### config.mk
export PLATFORM = asap7
export DESIGN_NAME = sync_frame_tx
export DESIGN_NICKNAME = d
export VERILOG_FILES = /design/src/rtl/sync_frame_pkg.sv /design/src/rtl/frame_serializer.sv /design/src/rtl/sync_frame_tx.sv
export SDC_FILE = /design/constraint.sdc
export NUM_CORES = 1
export LEC_CHECK = 0
export BUFFER_PORTS_ARGS = -buffer_cell BUFx2_ASAP7_75t_R
export CAP_MARGIN = 15
export CELL_PAD_IN_SITES_DETAIL_PLACEMENT = 1
export CELL_PAD_IN_SITES_GLOBAL_PLACEMENT = 2
export CORE_AREA = 1 1 7.1 7.3
export CORNER = WC
export DETAILED_ROUTE_END_ITERATION = 8
export DIE_AREA = 0 0 8.1 8.3
export PLACE_DENSITY = 0.9
export RECOVER_POWER = 100
export SLEW_MARGIN = 20
export SYNTH_ARGS = -nofsm -noshare
export SYNTH_HDL_FRONTEND = slang
export SYNTH_SLANG_ARGS = --single-unit
### constraint.sdc
# times in ps, capacitances in fF
create_clock -name clk -period 770 [get_ports clk]
set_input_delay 38.5 -clock clk [delete_from_list [all_inputs] [get_ports clk]]
set_output_delay 38.5 -clock clk [all_outputs]
set_load 0.5 [all_outputs]
### src/rtl/sync_frame_pkg.sv
// rtl/sync_frame_pkg.sv - shared state type, default sync pattern and index sizing for sync_frame_tx
package sync_frame_pkg;

  typedef enum logic [1:0] {
    ST_IDLE = 2'd0,
    ST_SYNC = 2'd1,
    ST_DATA = 2'd2,
    ST_GAP  = 2'd3
  } state_t;

  localparam logic [3:0] SYNC_PAT_DEFAULT = 4'b1101;

  // One counter serves all three phases, so it must reach the largest phase length minus one.
  function automatic int idx_width(input int a, input int b, input int c);
    int m;
    m = a;
    if (b > m) m = b;
    if (c > m) m = c;
    return (m <= 1) ? 1 : $clog2(m);
  endfunction

endpackage

### src/rtl/frame_serializer.sv
// rtl/frame_serializer.sv - payload shift register: parallel load, shift-left on enable, MSB out
module frame_serializer #(
  parameter int DATA_W = 8
) (
  input  logic              clk,
  input  logic              rst,
  input  logic              load,
  input  logic              shift,
  input  logic [DATA_W-1:0] din,
  output logic              msb
);

  logic [DATA_W-1:0] sr_q;

  always_ff @(posedge clk) begin
    if (rst) begin
      sr_q <= '0;
    end else if (load) begin
      sr_q <= din;
    end else if (shift) begin
      sr_q <= sr_q << 1;
    end
  end

  assign msb = sr_q[DATA_W-1];

endmodule

### src/rtl/sync_frame_tx.sv
// rtl/sync_frame_tx.sv - serial framer: sync pattern, MSB-first payload, zero guard gap
module sync_frame_tx
  import sync_frame_pkg::*;
#(
  parameter int                DATA_W   = 8,
  parameter int                SYNC_W   = 4,
  parameter logic [SYNC_W-1:0] SYNC_PAT = SYNC_PAT_DEFAULT,
  parameter int                GAP_LEN  = 2
) (
  input  logic              clk,
  input  logic              rst,
  input  logic              bit_en,
  input  logic [DATA_W-1:0] tx_data,
  input  logic              tx_valid,
  output logic              tx_ready,
  output logic              tx_bit,
  output logic              tx_active,
  output logic              frame_done
);

  localparam int IDX_W = idx_width(SYNC_W, DATA_W, GAP_LEN);
  localparam logic [IDX_W-1:0] SYNC_LAST = IDX_W'(SYNC_W - 1);
  localparam logic [IDX_W-1:0] DATA_LAST = IDX_W'(DATA_W - 1);
  localparam logic [IDX_W-1:0] GAP_LAST  = IDX_W'(GAP_LEN - 1);

  state_t            state_q, state_d;
  logic [IDX_W-1:0]  idx_q, idx_d;
  logic              bit_q, bit_d;
  logic              done_q, done_d;
  logic              ser_load, ser_shift, ser_msb;
  logic [SYNC_W-1:0] sync_rest;

  frame_serializer #(.DATA_W(DATA_W)) u_serializer (
    .clk   (clk),
    .rst   (rst),
    .load  (ser_load),
    .shift (ser_shift),
    .din   (tx_data),
    .msb   (ser_msb)
  );

  assign tx_ready   = (state_q == ST_IDLE) && !rst;
  assign tx_bit     = bit_q;
  assign tx_active  = (state_q != ST_IDLE);
  assign frame_done = done_q;

  always_ff @(posedge clk) begin
    if (rst) begin
      state_q <= ST_IDLE;
      idx_q   <= '0;
      bit_q   <= 1'b0;
      done_q  <= 1'b0;
    end else begin
      state_q <= state_d;
      idx_q   <= idx_d;
      bit_q   <= bit_d;
      done_q  <= done_d;
    end
  end

  // tx_bit is registered, so each branch loads the bit that will be on the line after the edge.
  always_comb begin
    state_d   = state_q;
    idx_d     = idx_q;
    bit_d     = bit_q;
    done_d    = 1'b0;
    ser_load  = 1'b0;
    ser_shift = 1'b0;
    sync_rest = SYNC_PAT << (idx_q + IDX_W'(1));
    case (state_q)
      ST_IDLE: begin
        bit_d = 1'b0;
        if (tx_valid && tx_ready) begin
          state_d  = ST_SYNC;
          idx_d    = '0;
          bit_d    = SYNC_PAT[SYNC_W-1];
          ser_load = 1'b1;
        end
      end
      ST_SYNC: begin
        if (bit_en) begin
          if (idx_q == SYNC_LAST) begin
            state_d   = ST_DATA;
            idx_d     = '0;
            bit_d     = ser_msb;
            ser_shift = 1'b1;
          end else begin
            idx_d = idx_q + IDX_W'(1);
            bit_d = sync_rest[SYNC_W-1];
          end
        end
      end
      ST_DATA: begin
        if (bit_en) begin
          if (idx_q == DATA_LAST) begin
            state_d = ST_GAP;
            idx_d   = '0;
            bit_d   = 1'b0;
          end else begin
            idx_d     = idx_q + IDX_W'(1);
            bit_d     = ser_msb;
            ser_shift = 1'b1;
          end
        end
      end
      ST_GAP: begin
        bit_d = 1'b0;
        if (bit_en) begin
          if (idx_q == GAP_LAST) begin
            state_d = ST_IDLE;
            idx_d   = '0;
            done_d  = 1'b1;
          end else begin
            idx_d = idx_q + IDX_W'(1);
          end
        end
      end
      default: begin
        state_d = ST_IDLE;
        idx_d   = '0;
        bit_d   = 1'b0;
      end
    endcase
  end

endmodule

-- Yosys cells after proc, flatten, opt, wreduce, memory -nomap -nowiden
Cells that the tools add are included.
- add/subtract/negate cells: 1
- equal/unequal tests: 13
- shifts and indexed selects: 1
- multiplexer cells: 31
- bitwise logic cells: 2
- reduce and logical (&&, ||, !) cells: 10
- operator list (cell ; number):
    3-bit two-way mux ; 7
    8-bit two-way mux ; 2
    2-bit two-way mux ; 7
    2-bit inequality test, second input constant ; 6
    3-bit case mux with 4 select lines ; 1
    1-bit two-way mux ; 11
    2-bit case mux with 4 select lines ; 1
    7-bit AND reduction ; 1
    2-bit equality test, second input constant ; 2
    1-bit case mux with 4 select lines ; 1
    4-bit AND reduction ; 1
    2-bit nonzero test ; 2
    4-bit by 3-bit << shifter with 4-bit output, first input constant ; 1
    3-bit by 1-bit adder with 3-bit output, second input constant ; 1
    3-bit by 1-bit equality test with 1-bit output, second input constant ; 1
    3-bit by 2-bit equality test with 1-bit output, second input constant ; 1
    3-bit equality test, second input constant ; 1
    3-bit OR reduction ; 1
    2-bit by 1-bit equality test with 1-bit output, second input constant ; 1
    1-bit logical AND ; 2
    2-bit zero test ; 1
    2-bit by 1-bit inequality test with 1-bit output, second input constant ; 1
    1-bit NOT ; 2
    1-bit case mux with 2 select lines ; 1
    2 further kinds ; 2
- register bits after elaboration: 15
- input bits: 12
- output and inout port bits: 4
- word-level logic and storage cells: 63

-- Logic depth before layout (Yosys ltp)
Gate-level depths: netlist (run 1).
- word-level depth: 6
- depth in mapped cells: 8
- depth with buffers taken out: 5

-- Hierarchy
A second synthesis (run 1) with hierarchy kept.
- cells, all modules: 118
- area, all modules: 14.245 um^2
- by module, submodules not included (module ; times used ; cells an instance ; area an instance (um^2) ; sequential area each (um^2)):
    sync_frame_tx ; 1 ; 65 ; 7.611 ; 2.041
    frame_serializer ; 1 ; 53 ; 6.634 ; 2.333

-- Least setup slack after synthesis (run 1)
OpenSTA, ideal clock, no wires.
- path kind: register to register
- start point: register state_q[0]
- end point: register idx_q[2]
- library setup time: 29.4 ps
- data arrival time: 337.7 ps
- data required time: 740.6 ps
- path slack: 402.8 ps
- stages on the path, launching flop included: 7
- path buffers: 1
- clock period less this slack: 367.2 ps
- path through: DFFHQNx1 -> BUFx12f -> INVx1 -> OR4x1 -> AND4x2 -> AND5x1 -> AO221x2
- word-level cells in the longest chain between the ends: 5
- elaborated cells between the ends (all ways): 12
- classes of those cells: eq/ne: 7; mux: 1; reduce/logical: 4
- ends and longest elaborated chain (element ; RTL line ; RTL):
    start, declared ; sync_frame_tx.sv:26 ; state_t state_q, state_d;
    start signal, assigned ; sync_frame_tx.sv:54 ; state_q <= state_d;
    2-bit zero test ; sync_frame_tx.sv:42, sync_frame_tx.sv:70 ;
    1-bit logical AND ; sync_frame_tx.sv:42 ; assign tx_ready = (state_q == ST_IDLE) && !rst;
    1-bit logical AND ; sync_frame_tx.sv:73 ; if (tx_valid && tx_ready) begin
    2-bit by 1-bit inequality test with 1-bit output (no source line) ; -- ;
    4-bit AND reduction (no source line) ; -- ;
    end signal, assigned ; sync_frame_tx.sv:55 ; idx_q <= idx_d;
    end, declared ; sync_frame_tx.sv:27 ; logic [IDX_W-1:0] idx_q, idx_d;
Parallel ways exist; a longest one is shown, timed or not.
A chain may end at the register's enable or synchronous reset.

-- Final worst setup path (run 1)
- start point: register state_q[1]
- end point: register u_serializer.sr_q[3]
- word-level cells in the longest chain between the ends: 6
- elaborated cells between the ends (all ways): 10
- classes of those cells: eq/ne: 2; mux: 4; reduce/logical: 4
- ends and longest elaborated chain (element ; RTL line ; RTL):
    2-bit zero test ; sync_frame_tx.sv:42, sync_frame_tx.sv:70 ;
    1-bit logical AND ; sync_frame_tx.sv:42 ;
    1-bit logical AND ; sync_frame_tx.sv:73 ;
    1-bit two-way mux ; sync_frame_tx.sv:73 ;
    1-bit two-way mux ; sync_frame_tx.sv:70 ; case (state_q)
    8-bit two-way mux or 2-bit nonzero test (tied branches) ; -- ;
    end signal, assigned ; frame_serializer.sv:19 ; sr_q <= din;
    end signal, assigned ; frame_serializer.sv:21 ; sr_q <= sr_q << 1;
    end, declared ; frame_serializer.sv:13 ; logic [DATA_W-1:0] sr_q;
Parallel ways exist; a longest one is shown, timed or not.

==> results.yml, run 1 <==
worst_hold_path:
  hold_class: "in -> reg"
placement:
  placed_area_sq_um: 14.7
  io_buffers: 15
  dpl.cell_count: 162
  place.gp.congestion: 0.458
  dp_hpwl_um: 177
  dp_slack_ps: 328
global_route:
  use_m3_pct: 8.90
  busiest_layer: "M2"
  track_usage_pct: 4.77
  m2_usage_pct: 10.7
  m4_usage_pct: 1.83
  overflow: 0
  grt_pass1_vias: 968
  grt_pass1_wl_um: 416
  grt_max_degree: 18
clock_tree:
  clock_latency_ps: 64
  tritoncts: "built"
  numCtsBuffers: 3
  htree_levels: 1
  cts_setup_buffers: 0
  clock_sink_count: 15
  root_buffer: "BUFx2"
  cts_resized: 0
  path_clk_slew_ps: 45
  cts_buffer_depth: 2
  cts_hold_buffers: 0
layout:
  area_growth_pct: 9.16
  antenna_cells: 0
  fin_util_pct: 39.8
  design_area_sq_um: 14.9
  drive_above_1_share_pct: 33.3
  final_cell_count_no_fill: 166
  layout.area.seq_sq_um: 4.37
  multi_input_area_sq_um: 7.03
  nFillCells: 248
  nets: 133
floorplan:
  start_util_pct: 36.5
  dieArea_sq_um: 67.2
  core_region_area_sq_um: 37.6
  chipHeight_um: 8.30
  io_pins: 16
  die_x_um: 8.10
  row_count: 23
power:
  p_clk_share_pct: 20.7
  power_density_mw_per_mm2: 3330
  vdd_drop_max_uv: 783
  comb_power_share_pct: 31.4
  p_seq_share_pct: 47.9
  p_switching_mw: 0.0161
  finalPower_mw: 0.0497
  sw_frac_of_total_pct: 32.4
  intPower_mw: 0.0334
  power.leakage_nw: 170
logic_synthesis:
  async_flop_share_pct: 0
  synth-main-ff-cell: "DFFHQNx1"
  synthesis.area_sq_um: 13.7
  synth-seq-cells: 15
  synth_seq_area_share_pct: 31.9
  yosysTopAreaCellShare_pct: 31.9
  yosysUniqueCellTypes: 27
  yosysWarningCount: 1
  yosys-top-cells-count: "INVx1 (16), DFFHQNx1 (15), OR3x1 (12), NOR2x1 (11), AO221x2 (8)"
  avgSynthCellArea_sq_um: 0.124
  synth.top_cells.by_area: "DFFHQNx1 (32%), AO221x2 (9.4%), OR3x1 (7.7%), NOR2x1 (7.0%), BUFx12f (5.8%)"
  synth_top_area_cell: "DFFHQNx1"
  netlist_instances: 110
  syn_nets: 122
  yosysMostFrequentCell: "INVx1"
detailed_routing:
  drc_errors: 0
  drtPass1Iterations: 2
  ant_nets: 0
  wl_per_cell_um: 1.45
  via_per_inst: 5.78
  vias: 959
  drt-initial-drc-count: 71
  finalWirelength_um: 241
critical_path:
  end_kind: "register"
  path_class: "reg -> reg"
  cp_top_family: "simple AND/OR/NAND/NOR gates"
  critical_path.max_stage_delay_ps: 131
  arrival_ps: 502
  start_kind: "register"
  crit_required_ps: 834
  path_cells: "XNOR2x1 -> INVx2 -> AND4x1 -> NOR2x1 -> AO221x2"
  critPathSlowestCell: "DFFHQNx1"
  crit_buf_inv: 1
  cp_max_fo: 15
sta:
  hold_violations: 0
  finClkSkew_ps: 4.38
  whs_ps: 4.72
  max_freq_mhz: 2280
  setup-tns-final_ps: 0
  fin_ws_ps: 332
  rsz0062_at_grt: "false"
  tightest_slew_ps: 183
  maxSlewViolCount: 0
  period_needed_ps: 438
  setup_viol: 0
  fin_crit_sh_pct: 56.8
  slew_headroom_pct: 42.9
job:
  maxCapViolCount: 0
run_status:
  status: "finished, final reports clean"
==> layout make-up <==
| cell class | count | share of cell area, % |
|---|---|---|
| multi-input cells | 68 | 47.0 |
| flip-flops and latches | 15 | 29.3 |
| well taps | 46 | 8.98 |
| repair buffers | 15 | 7.32 |
| inverters | 18 | 5.46 |
| clock buffers | 4 | 1.95 |
==> logic make-up after synthesis <==
group                  synth area share [%]
AO/OA/AOI/OAI                          17.0
flip-flops                             31.9
XOR/XNOR                               1.28
AND/OR/NAND/NOR                        33.5
buffers and inverters                  16.2
==> per-layer routing <==
metal / up-vias / part of all wire, % / wire length (um)
M1: 398 / - / -
M2: 520 / 44 / 105
M3: 31 / 46 / 111
M4: 10 / 6.2 / 15
M5: 0 / 3.3 / 8
M6: 0 / 0 / 0
M7: - / 0 / 0
==> placed cells by master, fill, tap and decap left out, types with 3 or more instances in the layout <==
master / netlist / routed
AND2x2: 4 / 4
AND3x1: 5 / 5
AND4x1: 3 / 4
AO21x1: 4 / 4
AO221x2: 8 / 8
BUFx2: 1 / 19
DFFHQNx1: 15 / 15
INVx1: 16 / 16
NAND2x1: 4 / 5
NOR2x1: 11 / 11
OA211x2: 3 / 3
OR3x1: 12 / 12
OR4x1: 3 / 3
==> final timing paths <==
check        slack [ps]                              start                                end  cells after the start
max reg2reg         332            state_q[1]$_SDFFE_PP0P_  u_serializer.sr_q[3]$_SDFFE_PP0P_                      5
min reg2reg          97  u_serializer.sr_q[0]$_SDFFE_PP0P_  u_serializer.sr_q[0]$_SDFFE_PP0P_                      2
min                   5                         tx_data[0]  u_serializer.sr_q[0]$_SDFFE_PP0P_                      3
max                 332            state_q[1]$_SDFFE_PP0P_  u_serializer.sr_q[3]$_SDFFE_PP0P_                      5
==> sequential cells by signal, summed over array words and instances (netlist names) <==
| register | count |
|---|---|
| u_serializer.sr_q | 8 |
| idx_q | 3 |
| tx_bit | 1 |
| frame_done | 1 |
| state_q | 2 |
==> power by group through the flow <==
stage	Combinational, mW	Sequential (mW)	Clock, mW
floorplan	0.0171	0.0234	0
finish	0.0156	0.0238	0.0103
global route	0.0166	0.0240	0.0110
global placement	0.0157	0.0247	0
CTS	0.0160	0.0240	0.0104
detailed placement	0.0160	0.0248	0
==> worst reg2reg max path, stage delays in order, from the launching register on <==
cell	delay, ps
DFFHQNx1	131
XNOR2x1	61
INVx2	17
AND4x1	119
NOR2x1	49
AO221x2	60
Power figures use the tool's default switching activity.
==> run 2, diff against run 1 <==
- CORE_AREA: 1 1 7.1 7.3 -> 1 1 7.7 7.9
- DIE_AREA: 0 0 8.1 8.3 -> 0 0 8.7 8.9
- PLACE_DENSITY: 0.9 -> 0.81
- clock period: 770 -> 381 ps (I/O delays scaled with it)
==> results.yml, run 2 (synthesis results as in run 1) <==
run_status:
  status: "finished, final reports clean"
sta:
  tightest_slew_ps: 101
  fin_crit_sh_pct: 96.2
  rsz0062_at_grt: "false"
  slew_headroom_pct: 68.4
  finClkSkew_ps: 5.31
  period_needed_ps: 366
  max_freq_mhz: 2730
  hold_violations: 0
  setup-tns-final_ps: 0
  maxSlewViolCount: 0
  setup_viol: 0
clock_tree:
  cts_hold_buffers: 9
  tritoncts: "built"
  root_buffer: "BUFx2"
  path_clk_slew_ps: 44
  numCtsBuffers: 3
  clock_sink_count: 15
  cts_buffer_depth: 2
  clock_latency_ps: 65
  cts_resized: 0
  cts_setup_buffers: 0
  htree_levels: 1
global_route:
  grt_pass1_vias: 1097
  track_usage_pct: 4.79
  grt_pass1_wl_um: 479
  grt_max_degree: 18
  overflow: 0
placement:
  dp_hpwl_um: 202
  place.gp.congestion: 0.476
  placed_area_sq_um: 15.6
  io_buffers: 15
layout:
  drive_above_1_share_pct: 43.1
  nets: 150
  antenna_cells: 0
  top_regs: "u_serializer.sr_q (8), idx_q (3), state_q (2)"
  largest_reg_flops: 8
  design_area_sq_um: 16.7
  nFillCells: 292
  regMostFlops: "u_serializer.sr_q"
  area_growth_pct: 21.8
  final_cell_mix: "BUFx2 (31), INVx1 (16), DFFHQNx1 (15)"
  layout_commonest_cell: "BUFx2"
floorplan:
  dieArea_sq_um: 77.4
  core_region_area_sq_um: 44.8
  die_x_um: 8.70
  start_util_pct: 30.5
  chipHeight_um: 8.90
  row_count: 25
  io_pins: 16
detailed_routing:
  finalWirelength_um: 269
  drc_errors: 0
  ant_nets: 0
  wl_per_cell_um: 1.44
  via_per_inst: 5.50
  vias: 1028
  drt-initial-drc-count: 26
  drtPass1Iterations: 4
critical_path:
  reg2reg_depth: 6
  path_class: "reg -> reg"
  arrival_ps: 415
  crit_required_ps: 430
  start_kind: "register"
  cp_max_fo: 6
  end_kind: "register"
job:
  maxCapViolCount: 0
worst_hold_path:
  hold_class: "in -> reg"
  holdPathStages: 3
power:
  power.leakage_nw: 204
  vdd_drop_max_uv: 1040
  power_density_mw_per_mm2: 6760
run 2: layer usage:
layer  up-vias  wire, um  GRT usage [%]
M7           -         0              0
M2         544       103           9.20
M1         433         -              -
M3          43       141           10.5
M4           8        18           2.17
M6           0         0              0
M5           0         6           1.08
run 2: metrics by stage:
stage	worst slack, ps	hold WS (ps)	util [%]	power, mW	std cells
after floorplan	13.8	33.3	-	0.0817	110
after global placement	21.8	62.5	34.8	0.0853	174
after detailed placement	15.8	64.1	34.8	0.0857	174
after CTS	15.6	10.8	37.2	0.114	187
after global routing	0.340	13.0	37.2	0.117	187
final	14.6	11.9	37.2	0.113	187
run 2: path summary, 6_finish.rpt:
check,start,endpoint,slack [ps]
worst max-delay path,idx_q[1]$_SDFFE_PP0P_,state_q[1]$_SDFFE_PP0P_,15
worst min-delay path,rst,u_serializer.sr_q[0]$_SDFFE_PP0P_,12
worst max register to register,idx_q[1]$_SDFFE_PP0P_,state_q[1]$_SDFFE_PP0P_,15
worst min register to register,u_serializer.sr_q[0]$_SDFFE_PP0P_,u_serializer.sr_q[0]$_SDFFE_PP0P_,98
run 2: power by group:
part | switching [mW] | internal (mW)
registers | 0.00222 | 0.0437
logic | 0.0195 | 0.0197
clock network | 0.0126 | 0.0149
total | 0.0343 | 0.0783
run 2: critical path, stage by stage, from the launching register on:
cell      delay, ps
DFFHQNx1        111
INVx1            33
OR5x2            80
AND4x2           36
BUFx3            33
OAI21x1          19
AND3x1           38
run 2: layout make-up:
| type | count | area [sq um] | area share [%] |
|---|---|---|---|
| clock buffer | 4 | 0.423 | 2.53 |
| multi-input combinational | 68 | 7.10 | 42.6 |
| timing repair buffer | 32 | 2.51 | 15.0 |
| tap | 50 | 1.46 | 8.74 |
| sequential | 15 | 4.37 | 26.2 |
| inverter | 18 | 0.816 | 4.90 |
